--- src/rtl/bomb_pkg.sv ---
// Shared constants and cell addressing for the bomb-field mark map.
// The keypad and area logic use cell_bit too, so the field layout is defined only here.
package bomb_pkg;

  localparam int ROWS   = 8;
  localparam int COLS   = 16;
  localparam int AREA_W = 3;
  localparam int IDX_W  = 4;
  localparam int CELLS  = 128;

  // Areas tile the 8x16 field as 2 rows by 4 columns of 4x4 blocks.
  // The row is {area[2], idx[3:2]} and the column is {area[1:0], idx[1:0]}.
  function automatic logic [6:0] cell_bit(input logic [AREA_W-1:0] area,
                                          input logic [IDX_W-1:0]  idx);
    logic [2:0] grow;
    logic [3:0] gcol;
    grow = {area[2], idx[3:2]};
    gcol = {area[1:0], idx[1:0]};
    return {grow, gcol};
  endfunction

endpackage

--- src/rtl/toggle_sync.sv ---
// Brings the keypad toggle level into div_clk_10k and turns each level change into a
// single-cycle event. The event is s2 ^ s3, so the map updates on the third edge after a change.
module toggle_sync (
  input  logic div_clk_10k,
  input  logic reset,
  input  logic key_tgl,
  output logic key_event
);

  logic s1;
  logic s2;
  logic s3;

  // Two synchroniser stages followed by one edge-detect stage.
  always_ff @(posedge div_clk_10k or negedge reset) begin
    if (!reset) begin
      s1 <= 1'b0;
      s2 <= 1'b0;
      s3 <= 1'b0;
    end else begin
      s1 <= key_tgl;
      s2 <= s1;
      s3 <= s2;
    end
  end

  assign key_event = s2 ^ s3;

endmodule

--- src/rtl/dot_matrix_mark_scanner.sv ---
// Holds the 8x16 mark map, toggles cells from keypad events, tracks gameover,
// and scans the map onto the dot matrix. Once gameover is set, the display flashes with the bombs revealed.
module dot_matrix_mark_scanner
  import bomb_pkg::*;
#(
  parameter logic [127:0] BOMB_MAP     = 128'h0000_0000_0000_0000_0000_0000_0000_0001,
  parameter int           FLASH_CYCLES = 5000
) (
  input  logic        div_clk_10k,
  input  logic        reset,
  input  logic        key_tgl,
  input  logic [3:0]  key_index,
  input  logic [2:0]  area,
  input  logic        clear,
  output logic [7:0]  dot_r,
  output logic [15:0] dot_c,
  output logic        gameover,
  output logic [7:0]  mark_count
);

  localparam int FW = (FLASH_CYCLES > 1) ? $clog2(FLASH_CYCLES) : 1;
  localparam logic [FW-1:0] FLASH_LAST = FW'(FLASH_CYCLES - 1);

  logic          key_event;
  logic [6:0]    hit;
  logic [127:0]  map;
  logic [127:0]  map_next;
  logic [7:0]    count_next;
  logic          gameover_next;
  logic [2:0]    row;
  logic [FW-1:0] flash_cnt;
  logic [FW-1:0] flash_next;
  logic          phase;
  logic          phase_next;
  logic [15:0]   row_bits;
  logic [15:0]   bomb_bits;
  logic [15:0]   dot_c_next;
  logic [7:0]    dot_r_next;

  toggle_sync u_sync (
    .div_clk_10k (div_clk_10k),
    .reset       (reset),
    .key_tgl     (key_tgl),
    .key_event   (key_event)
  );

  // Map, count and gameover update. A clear drops any key event in the same cycle.
  always_comb begin
    hit           = cell_bit(area, key_index);
    map_next      = map;
    count_next    = mark_count;
    gameover_next = gameover;
    if (clear) begin
      map_next      = 128'h0;
      count_next    = 8'd0;
      gameover_next = 1'b0;
    end else if (key_event && !gameover) begin
      if (BOMB_MAP[hit]) begin
        gameover_next = 1'b1;
      end else begin
        map_next[hit] = ~map[hit];
        if (map[hit]) begin
          count_next = mark_count - 8'd1;
        end else begin
          count_next = mark_count + 8'd1;
        end
      end
    end else begin
      map_next      = map;
      count_next    = mark_count;
      gameover_next = gameover;
    end
  end

  // The flash timer runs only while gameover is set. Otherwise it is parked in the lit phase.
  always_comb begin
    flash_next = flash_cnt;
    phase_next = phase;
    if (clear || !gameover) begin
      flash_next = '0;
      phase_next = 1'b1;
    end else if (flash_cnt == FLASH_LAST) begin
      flash_next = '0;
      phase_next = ~phase;
    end else begin
      flash_next = flash_cnt + 1'b1;
      phase_next = phase;
    end
  end

  // Display data for the current row, built from the updated map so a new mark appears within one scan.
  always_comb begin
    row_bits   = map_next[{row, 4'b0000} +: 16];
    bomb_bits  = BOMB_MAP[{row, 4'b0000} +: 16];
    dot_r_next = ~(8'h80 >> row);
    if (!phase_next) begin
      dot_c_next = 16'h0000;
    end else if (gameover_next) begin
      dot_c_next = row_bits | bomb_bits;
    end else begin
      dot_c_next = row_bits;
    end
  end

  // Game state and flash timer registers.
  always_ff @(posedge div_clk_10k or negedge reset) begin
    if (!reset) begin
      map        <= 128'h0;
      mark_count <= 8'd0;
      gameover   <= 1'b0;
      flash_cnt  <= '0;
      phase      <= 1'b1;
    end else begin
      map        <= map_next;
      mark_count <= count_next;
      gameover   <= gameover_next;
      flash_cnt  <= flash_next;
      phase      <= phase_next;
    end
  end

  // Row scan and registered matrix drive. The scan keeps running during clear.
  always_ff @(posedge div_clk_10k or negedge reset) begin
    if (!reset) begin
      row   <= 3'd0;
      dot_r <= 8'hFF;
      dot_c <= 16'h0000;
    end else begin
      row   <= row + 3'd1;
      dot_r <= dot_r_next;
      dot_c <= dot_c_next;
    end
  end

endmodule

--- config.mk ---
export PLATFORM = asap7
export DESIGN_NAME = dot_matrix_mark_scanner
export DESIGN_NICKNAME = d
export VERILOG_FILES = /design/src/rtl/bomb_pkg.sv /design/src/rtl/toggle_sync.sv /design/src/rtl/dot_matrix_mark_scanner.sv
export SDC_FILE = /design/constraint.sdc
export NUM_CORES = 1
export LEC_CHECK = 0
export BUFFER_PORTS_ARGS = -buffer_cell BUFx2_ASAP7_75t_R
export CAP_MARGIN = 20
export CORE_UTILIZATION = 45
export CORNER = TC
export DETAILED_ROUTE_END_ITERATION = 10
export PLACE_DENSITY = 0.67
export SYNTH_ARGS = -nofsm -noshare
export SYNTH_HDL_FRONTEND = slang
export SYNTH_HIERARCHICAL = 1
export SYNTH_MINIMUM_KEEP_SIZE = 0
export SYNTH_SLANG_ARGS = --single-unit
--- constraint.sdc ---
# times in ps, capacitances in fF
create_clock -name div_clk_10k -period 560 [get_ports div_clk_10k]
set_input_delay 84 -clock div_clk_10k [delete_from_list [all_inputs] [get_ports div_clk_10k]]
set_output_delay 84 -clock div_clk_10k [all_outputs]
set_load 0.5 [all_outputs]
==> metrics.csv, run 1 <==
metric,value,unit
initial drt markers,558,
CTS tree,built,
cell taking the most area after synthesis,DFFASRHQNx1,
largest cells by area after synthesis,"DFFASRHQNx1 (36%), NAND2x1 (8.3%), OA211x2 (7.4%), AO21x1 (5.0%), AND2x2 (4.5%)",
# diodes,0,
Vias/cell,8.83,
Startpoint Class,input pin,
share of post-route cells with drive strength above 1,29.9,%
outcome,"finished, final reports clean",
Pwr Density,3240,mW/mm^2
fin crit share,84.7,%
Die Y,22.6,microns
Period minus WS final,474,ps
Die Width,22.6,microns
Async SR Flop Fraction,100,%
RR Startpoint,map[28],
CP Class,in -> reg,
Worst-Margin Slew,209,ps
Fmax achieved,2110,MHz
area share of the largest cell type after synthesis,36.0,%
post-synthesis average cell area,0.129,sq um
Placed Instances,1773,
# Post-CTS Setup Buffers,0,
Comb pwr share,18.5,%
H-tree depth,4,
worst r2r dst,dot_c[1],
Final Util,49.9,%
final setup violation count,0,
synth unique cells,48,
Net Switching,252,uW
remaining antenna violation count,0,
CP Launch Point,key_index[0],
# IOs,44,
switch share,37.6,%
CP Max Fanout,50,
Longest Clk Path Bufs,2,
Hold Path Class,in -> async,
Fin Setup TNS,0,ps
Worst Path Required,629,ps
HPWL Detailed,4040,microns
Synth warnings,33,
Initial Utilization,45.9,%
pin count of the biggest net entering global routing,86,
die area,510,sq um
Root Buffer,BUFx4,
Static Leak,0.169,uW
sequential area share after synthesis,36.0,%
Setup crit end,dot_c[1],
unrepaired setup endpoints after global routing,no,
clock share of power,47.8,%
maximum vdd drop,2.00,mV
grt ovf,0,
GPL Wtd Cong,0.668,
DRC,0,
Worst Skew,7.50,ps
reg2reg setup slack,97,ps
worst skew pair latency,96,ps
max-cap check violation count,0,
P&R area growth vs syn,8.59,%
fin nets,1656,
CP Cell Sequence,BUFx2 > BUFx10 > NAND2x1 > OA211x2 > AO21x1 > OA21x2 > OR4x1 > AOI211x1 > AND2x4 > BUFx6f > BUFx6f > AND4x1 > OA21x2 > OA33x2,
clk slew on worst S/H paths,19,ps
wl on M2,1930,microns
synthesized flop and latch total,181,
WL/cell,3.22,microns
post-synthesis instance total,1477,
Final Max Tran Viols,0,
PortBufs,43,
slowest library cell on the worst path,OA211x2,
first-pass GRT wire length,8280,microns
number of global-route vias before repair,13180,
All-Layer GR Usage,13.6,%
"Cell Count, Final, Fillers Out",1807,
CTS Buf Count,17,
WL final,5830,microns
worst reg-to-reg path cell count,12,
ys flop type,DFFASRHQNx1,
first-pass iteration count of the detailed router,5,
routed wl M3,2770,microns
fillcell total,2216,
Via Count,15957,
core area,416,sq um
max_slew headroom,34.8,%
clock sink total,181,
final hold vios,0,
M4 Wirelength,962,microns
crit path capture type,register,
Arrival @ worst endpoint,543,ps
cell internal pwr,419,uW
cts repair resizes,0,
sequential power share,33.7,%
Post-Syn Area,191,sq um
# rows,75,
largest stage delay on the critical path,42,ps
-- synthesized netlist by cell type, drive strengths merged (14+ instances only) --
| cell | count |
|---|---|
| AO32 | 19 |
| OAI21 | 22 |
| NOR2 | 58 |
| OR3 | 69 |
| DFFASRHQN | 181 |
| AO21 | 111 |
| BUF | 131 |
| OA21 | 54 |
| OA211 | 121 |
| OA33 | 14 |
| NAND2 | 182 |
| OR2 | 23 |
| AO221 | 25 |
| INV | 139 |
| OR4 | 17 |
| AOI211 | 17 |
| AND4 | 16 |
| AND3 | 92 |
| AND2 | 99 |
-- registers in the layout, indices dropped and copies added (netlist names) --
register and count:
u_sync/s3 1, mark_count 8, phase 1, dot_r 8, row 3, flash_cnt 13
u_sync/s2 1, u_sync/s1 1, map 128, dot_c 16, gameover 1
-- critical path: cells and delay by family --
| family | cells | cell delay (ps) |
|---|---|---|
| AO/OA/AOI/OAI | 6 | 162 |
| AND/OR/NAND/NOR | 4 | 126 |
| buffers and inverters | 4 | 121 |
-- power by group through the flow --
stage	clock [uW]	combinational, uW	sequential [uW]
global placement	0	121	232
finish	321	124	226
floorplan	0	101	231
CTS	324	121	226
detailed placement	0	121	232
global route	337	128	226
-- repair_timing --
| action | 4_1_cts | 5_1_grt |
|---|---|---|
| hold buffers | 1 | 1 |
| setup endpoints to repair | 0 | 0 |
| endpoints found under the hold margin | 1 | 1 |
-- per-layer routing --
layer  part of all wire [%]  global-route usage, %  vias up
M1                        -                      -     5376
M2                       33                   31.2     8826
M3                       48                   26.4     1569
M4                       17                   5.92      182
M5                      2.7                   3.30        4
M6                    0.086                      0        0
M7                        0                      0        -
-- per-stage QoR --
stage          hold slack [ps]  total power [uW]  worst slack [ps]  instance area, sq um
2_1_floorplan             44.0               332             0.543                   200
3_3_place_gp              51.1               353              9.55                   201
3_5_place_dp              52.6               353              4.71                   201
4_1_cts                  0.373               671               102                   207
5_1_grt                   3.46               691              89.9                   207
6_report                  8.84               671              85.9                   207
-- cells by family after synthesis --
group	share of synthesized area, %
adders and majority gates	0.107
xor gates and xnor gates	0.932
and+or+nand+nor	26.8
DFF	36.0
buffers and inverters	8.81
other	0.0459
AOI/OAI and AO/OA	27.3
-- placed cells by master (no fill, tap or decap), drive strengths merged, types with 10 or more instances in the layout --
cell type / instances
AND2: 99
AND3: 92
AND4: 16
AO21: 111
AO221: 25
AO32: 19
AO33: 10
AOI211: 17
BUF: 121
DFFASRHQN: 181
INV: 148
NAND2: 182
NOR2: 58
OA21: 54
OA211: 121
OA33: 14
OAI21: 22
OR2: 23
OR3: 69
OR4: 17
TIEHI: 181
-- area by class of cell --
type	instances	area (sq um)	area share [%]
sequential	181	68.6	33.1
clock inverter	11	1.50	0.725
inverter	139	6.20	2.99
tap	150	4.37	2.11
timing repair buffer	100	9.13	4.41
clock buffer	21	4.05	1.96
tie	181	7.92	3.82
multi-input combinational	1024	105	50.9
-- worst min path at each step --
| stage | endpoint | cells after the start | slack, ps |
|---|---|---|---|
| 3_3_place_gp | u_sync/s2 | 1 | 51 |
| 2_1_floorplan | row[0] | 0 | 44 |
| 3_5_place_dp | u_sync/s2 | 1 | 53 |
| 6_report | u_sync/s3 | 1 | 9 |
| 5_1_grt | u_sync/s1 | 1 | 3 |
| 4_1_cts | u_sync/s1 | 2 | 0.4 |
(Power assumes the default switching activity.)
==> inputs of run 2 (changes only) <==
--- a/config.mk
+++ b/config.mk
@@ -10,7 +10,7 @@
 export CORE_UTILIZATION = 45
 export CORNER = TC
 export DETAILED_ROUTE_END_ITERATION = 10
-export PLACE_DENSITY = 0.67
+export PLACE_DENSITY = 0.65
 export SYNTH_ARGS = -nofsm -noshare
 export SYNTH_HDL_FRONTEND = slang
 export SYNTH_HIERARCHICAL = 1
==> constraint.sdc (replaced) <==
# times in ps, capacitances in fF
create_clock -name div_clk_10k -period 485 [get_ports div_clk_10k]
set_input_delay 72.75 -clock div_clk_10k [delete_from_list [all_inputs] [get_ports div_clk_10k]]
set_output_delay 72.75 -clock div_clk_10k [all_outputs]
set_load 0.5 [all_outputs]
==> metrics.csv, run 2 (synthesized netlist as in run 1, its figures left out) <==
metric,value,unit,change
Pwr Density,3710,mW/mm^2,+14%
max-cap check violation count,0,,unchanged
Arrival @ worst endpoint,528,ps,-16 ps
# diodes,0,,unchanged
CP Max Fanout,29,,-42%
Hold Crit Endpoint,u_sync/s1,,
die area,510,sq um,unchanged
WHS,12.4,ps,+3.57 ps
Hold Path Class,in -> reg,,
unrepaired setup endpoints after global routing,no,,
fin nets,1717,,+3.7%
Place WS,-30.0,ps,-34.7 ps
maximum vdd drop,2.56,mV,+28%
initial drt markers,532,,-4.7%
CTS tree,built,,
share of post-route cells with drive strength above 1,32.5,%,+2.7 points
All-Layer GR Usage,14.2,%,+0.57 points
fin crit share,94.5,%,
remaining antenna violation count,0,,unchanged
Root Buffer,BUFx4,,
Worst-Margin Slew,203,ps,-6.13 ps
Startpoint Class,register,,
clock sink total,181,,unchanged
WL/cell,3.23,microns,+0.20%
DRC,0,,unchanged
grt ovf,0,,unchanged
worst reg-to-reg path cell count,12,,unchanged
Via Count,16226,,+1.7%
cts repair resizes,0,,unchanged
first-pass GRT wire length,8610,microns,+4.0%
# IOs,44,,unchanged
Die Width,22.6,microns,unchanged
Initial Utilization,45.9,%,unchanged
Worst Path Required,554,ps,-75 ps
CTS Buf Count,17,,unchanged
Largest regs,"map: 128 flops, dot_c: 16 flops, flash_cnt: 13 flops",,
# rows,75,,unchanged
Period minus WS final,458,ps,
worst r2r dst,dot_c[10],,
CP Class,reg -> reg,,
GPL Wtd Cong,0.663,,-0.85%
H-tree depth,4,,unchanged
pin count of the biggest net entering global routing,82,,-4.7%
outcome,"finished, final reports clean",,
HPWL Detailed,4370,microns,+8.2%
final setup violation count,0,,unchanged
final hold vios,0,,unchanged
max reg flops,128,,unchanged
"commonest non-fill, non-tap cells in the layout","NAND2x1 (181), DFFASRHQNx1 (181), TIEHIx1 (181)",,
WL final,6040,microns,+3.6%
first-pass iteration count of the detailed router,4,,-1
hold depth,3,,
crit path capture type,register,,
Die Y,22.6,microns,unchanged
Hold Startpoint,key_tgl,,
"Worst Setup Slack, final",26.6,ps,-59.3 ps
P&R area growth vs syn,12.3,%,
Worst Skew,11.5,ps,+4.02 ps
number of global-route vias before repair,13576,,+3.0%
PortBufs,43,,unchanged
worst skew pair latency,99,ps,+3 ps
reg2reg setup slack,27,ps,-71 ps
Longest Clk Path Bufs,2,,unchanged
Vias/cell,8.69,,-1.6%
max_slew headroom,36.7,%,+1.9 points
Fmax achieved,2180,MHz,
clk slew on worst S/H paths,22,ps,+3 ps
RR Startpoint,map[112],,
Final Max Tran Viols,0,,unchanged
Biggest register,map,,
# Post-CTS Setup Buffers,0,,unchanged
hold_buf cts,3,,+2
Static Leak,0.179,uW,+6.2%
core area,416,sq um,unchanged
## run 2: cell count changes in the layout (fill, tap and decap cells not counted), sizes merged
cell / change
BUF: +59
CKINVDC: +5
INV: -3
## run 2: stage by stage
stage / TNS [ps] / util [%] / power, uW / instances / area (sq um)
2_1_floorplan: -130 / - / 385 / 1656 / 201
3_3_place_gp: -433 / 49.9 / 418 / 1832 / 207
3_5_place_dp: -417 / 49.9 / 419 / 1832 / 207
4_1_cts: 0 / 51.6 / 795 / 1867 / 214
5_1_grt: 0 / 51.6 / 818 / 1868 / 214
6_report: 0 / 51.6 / 795 / 1868 / 214
## run 2: how the worst max path moves through the flow
stage | start | to | slack [ps] | cells past startpoint
6_report | map[112] | dot_c[10] | 27 | 12
5_1_grt | flash_cnt[0] | dot_c[8] | 21 | 9
4_1_cts | flash_cnt[0] | dot_c[8] | 34 | 9
3_5_place_dp | key_index[1] | mark_count[4] | -30 | 17
3_3_place_gp | key_index[1] | mark_count[4] | -29 | 17
2_1_floorplan | key_index[0] | mark_count[4] | -61 | 20
## run 2: where the power goes
| part | internal (uW) | total [uW] | switching, uW |
|---|---|---|---|
| clock | 180 | 380 | 200 |
| sequential | 256 | 261 | 4.84 |
| combinational | 50.7 | 154 | 103 |
| total | 487 | 795 | 308 |
## run 2: final cells by class
cell class	instances	area, sq um
Fill cell	2185	201
Multi-Input combinational cell	1024	106
Sequential cell	181	68.6
Timing Repair Buffer	161	15.0
Tie cell	181	7.92
Inverter	139	6.20
Tap cell	150	4.37
Clock buffer	19	3.75
Clock inverter	13	2.95
## run 2: layer usage
layer	vias up	global-route usage [%]	share of wire, %	wire length (microns)
M7	-	0	0	0
M2	9031	33.1	34	2030
M3	1554	27.6	48	2880
M1	5498	-	-	-
M6	0	0	0.18	11
M5	6	3.36	2.3	141
M4	137	5.61	16	976
## run 2: worst max-delay path, stage by stage (launching register included)
cell,delay [ps]
DFFASRHQNx1,77
OR3x1,25
OA21x2,21
OA222x2,32
AO21x1,20
AND5x1,36
OA22x2,27
AND2x4,23
BUFx3,34
BUFx6f,35
AO221x1,38
AOI221x1,19
AOI211x1,27
==> inputs of run 3 (changes only) <==
--- a/config.mk
+++ b/config.mk
@@ -5,7 +5,7 @@
 export SDC_FILE = /design/constraint.sdc
 export NUM_CORES = 1
 export LEC_CHECK = 0
-export BUFFER_PORTS_ARGS = -buffer_cell BUFx2_ASAP7_75t_R
+export BUFFER_PORTS_ARGS = -buffer_cell BUFx3_ASAP7_75t_R
 export CAP_MARGIN = 20
 export CORE_UTILIZATION = 45
 export CORNER = TC
==> metrics.csv, run 3 (synthesized netlist as in run 1, its figures left out) <==
metric,value,unit,change
# rows,75,,unchanged
routed wl M3,2910,microns,+0.94%
unrepaired setup endpoints after global routing,no,,
Vias/cell,8.79,,+1.2%
worst skew pair latency,99,ps,about the same
crit path capture type,register,,
Period minus WS final,464,ps,+5.59 ps
wl on M2,2060,microns,+1.7%
"Cell Count, Final, Fillers Out",1864,,-0.21%
final hold vios,0,,unchanged
WL/cell,3.25,microns,+0.43%
die area,510,sq um,unchanged
crit-path most repeated cell,AO221x1,,
Worst Path Required,562,ps,+7 ps
maximum vdd drop,2.65,mV,+3.3%
max reg flops,128,,unchanged
Top Metal Used,M6,,
Initial Utilization,45.9,%,unchanged
# diodes,0,,unchanged
fin crit share,95.7,%,+1.2 points
# IOs,44,,unchanged
PortBufs,43,,unchanged
Startpoint Class,register,,
DRC,0,,unchanged
core area,416,sq um,unchanged
initial drt markers,623,,+17%
CP Cell Sequence,NOR2x2 > AO21x1 > AO221x1 > AO221x1 > AO32x1 > AOI211x1 > AND2x4 > INVx5 > BUFx3 > BUFx10 > OAI21x1 > AO221x1 > AND3x1,,
reg2reg setup slack,21,ps,-6 ps
Arrival @ worst endpoint,541,ps,+13 ps
P&R area growth vs syn,12.4,%,about the same
largest stage delay on the critical path,79,ps,+2 ps
CP Max Fanout,33,,+14%
Root Buffer,BUFx4,,
Largest regs,"map: 128 flops, dot_c: 16 flops, flash_cnt: 13 flops",,
WL final,6050,microns,+0.22%
remaining antenna violation count,0,,unchanged
RR Startpoint,map[28],,
clk slew on worst S/H paths,20,ps,-2 ps
H-tree depth,4,,unchanged
Via Count,16382,,+0.96%
GPL Wtd Cong,0.640,,-3.4%
Placed Instances,1829,,-0.16%
worst r2r dst,dot_c[4],,
Die Y,22.6,microns,unchanged
grt ovf,0,,unchanged
number of global-route vias before repair,13511,,-0.48%
HPWL Detailed,4330,microns,-0.84%
share of post-route cells with drive strength above 1,32.4,%,-0.16 points
Fmax achieved,2160,MHz,-1.2%
first-pass GRT wire length,8590,microns,-0.22%
Longest Clk Path Bufs,2,,unchanged
Static Leak,0.181,uW,+1.3%
Final Util,51.6,%,about the same
pin count of the biggest net entering global routing,67,,-18%
outcome,"finished, final reports clean",,
fin nets,1713,,-0.23%
CTS tree,built,,
CP Class,reg -> reg,,
Worst-Margin Slew,236,ps,+33.8 ps
final setup violation count,0,,unchanged
first-pass iteration count of the detailed router,5,,+1
Worst Skew,9.90,ps,-1.62 ps
Final Max Tran Viols,0,,unchanged
WHS,6.89,ps,-5.52 ps
max-cap check violation count,0,,unchanged
worst reg-to-reg path cell count,13,,+1
cts repair resizes,0,,unchanged
slowest library cell on the worst path,DFFASRHQNx1,,
M4 Wirelength,928,microns,-4.9%
Hold Path Class,in -> async,,
"commonest non-fill, non-tap cells in the layout","NAND2x1 (181), DFFASRHQNx1 (181), TIEHIx1 (181)",,
clock sink total,181,,unchanged
Die Width,22.6,microns,unchanged
fillcell total,2202,,+0.78%
All-Layer GR Usage,14.1,%,-0.066 points
Biggest register,map,,
Pwr Density,3690,mW/mm^2,-0.38%
CP Launch Point,map[28],,
CTS Buf Count,17,,unchanged
max_slew headroom,26.2,%,-11 points
-- run 3: changes by cell type in the layout (fill, tap and decap cells not counted), sizes merged --
| cell | before | now |
|---|---|---|
| BUF | 180 | 175 |
| INV | 145 | 148 |
| CKINVDC | 7 | 5 |
-- run 3: power breakdown --
group | total (uW) | internal, uW | leakage [uW] | switching (uW)
registers | 261 | 256 | 0.0262 | 4.85
logic | 155 | 51.9 | 0.148 | 103
clock network | 376 | 173 | 0.00740 | 203
-- run 3: worst max-delay path, delay by kind of cell (launching register included) --
kind | cells | cell delay, ps
flip-flops | 1 | 79
AO/OA/AOI/OAI | 7 | 210
buffers and inverters | 3 | 58
AND/OR/NAND/NOR | 3 | 71
-- run 3: layout make-up --
cell class / instances / area, sq um / share of cell area (%)
Tap cell: 150 / 4.37 / 2.04
Timing Repair Buffer: 157 / 15.6 / 7.27
Inverter: 139 / 6.20 / 2.89
Clock inverter: 14 / 2.61 / 1.22
Multi-Input combinational cell: 1024 / 106 / 49.2
Clock buffer: 18 / 3.57 / 1.67
Sequential cell: 181 / 68.6 / 32.0
Tie cell: 181 / 7.92 / 3.69
-- run 3: metrics by stage --
stage	worst slack, ps	TNS, ps	instance area, sq um	total power [uW]
2_1_floorplan	-61.3	-130	201	385
3_3_place_gp	-26.2	-265	208	419
4_1_cts	34.7	0	214	791
6_report	21.0	0	214	792
3_5_place_dp	-32.1	-320	208	419
5_1_grt	18.8	0	214	814
-- run 3: what timing repair did --
action,CTS,global route
hold buffers,3,0
setup buffers,0,0
endpoints found under the hold margin,18,0
-- run 3: worst max path at each step --
| stage | slack (ps) | cells past startpoint | endpoint |
|---|---|---|---|
| after floorplan | -61 | 20 | mark_count[4] |
| after global placement | -26 | 16 | mark_count[6] |
| after detailed placement | -32 | 16 | mark_count[6] |
| after CTS | 35 | 13 | mark_count[6] |
| after global routing | 19 | 13 | dot_c[4] |
| final | 21 | 13 | dot_c[4] |
-- run 3: routing by layer --
layer / track usage, % / up-vias
M7: 0 / -
M6: 0 / 0
M5: 2.95 / 2
M4: 5.90 / 164
M3: 27.7 / 1583
M2: 32.6 / 9143
M1: - / 5490
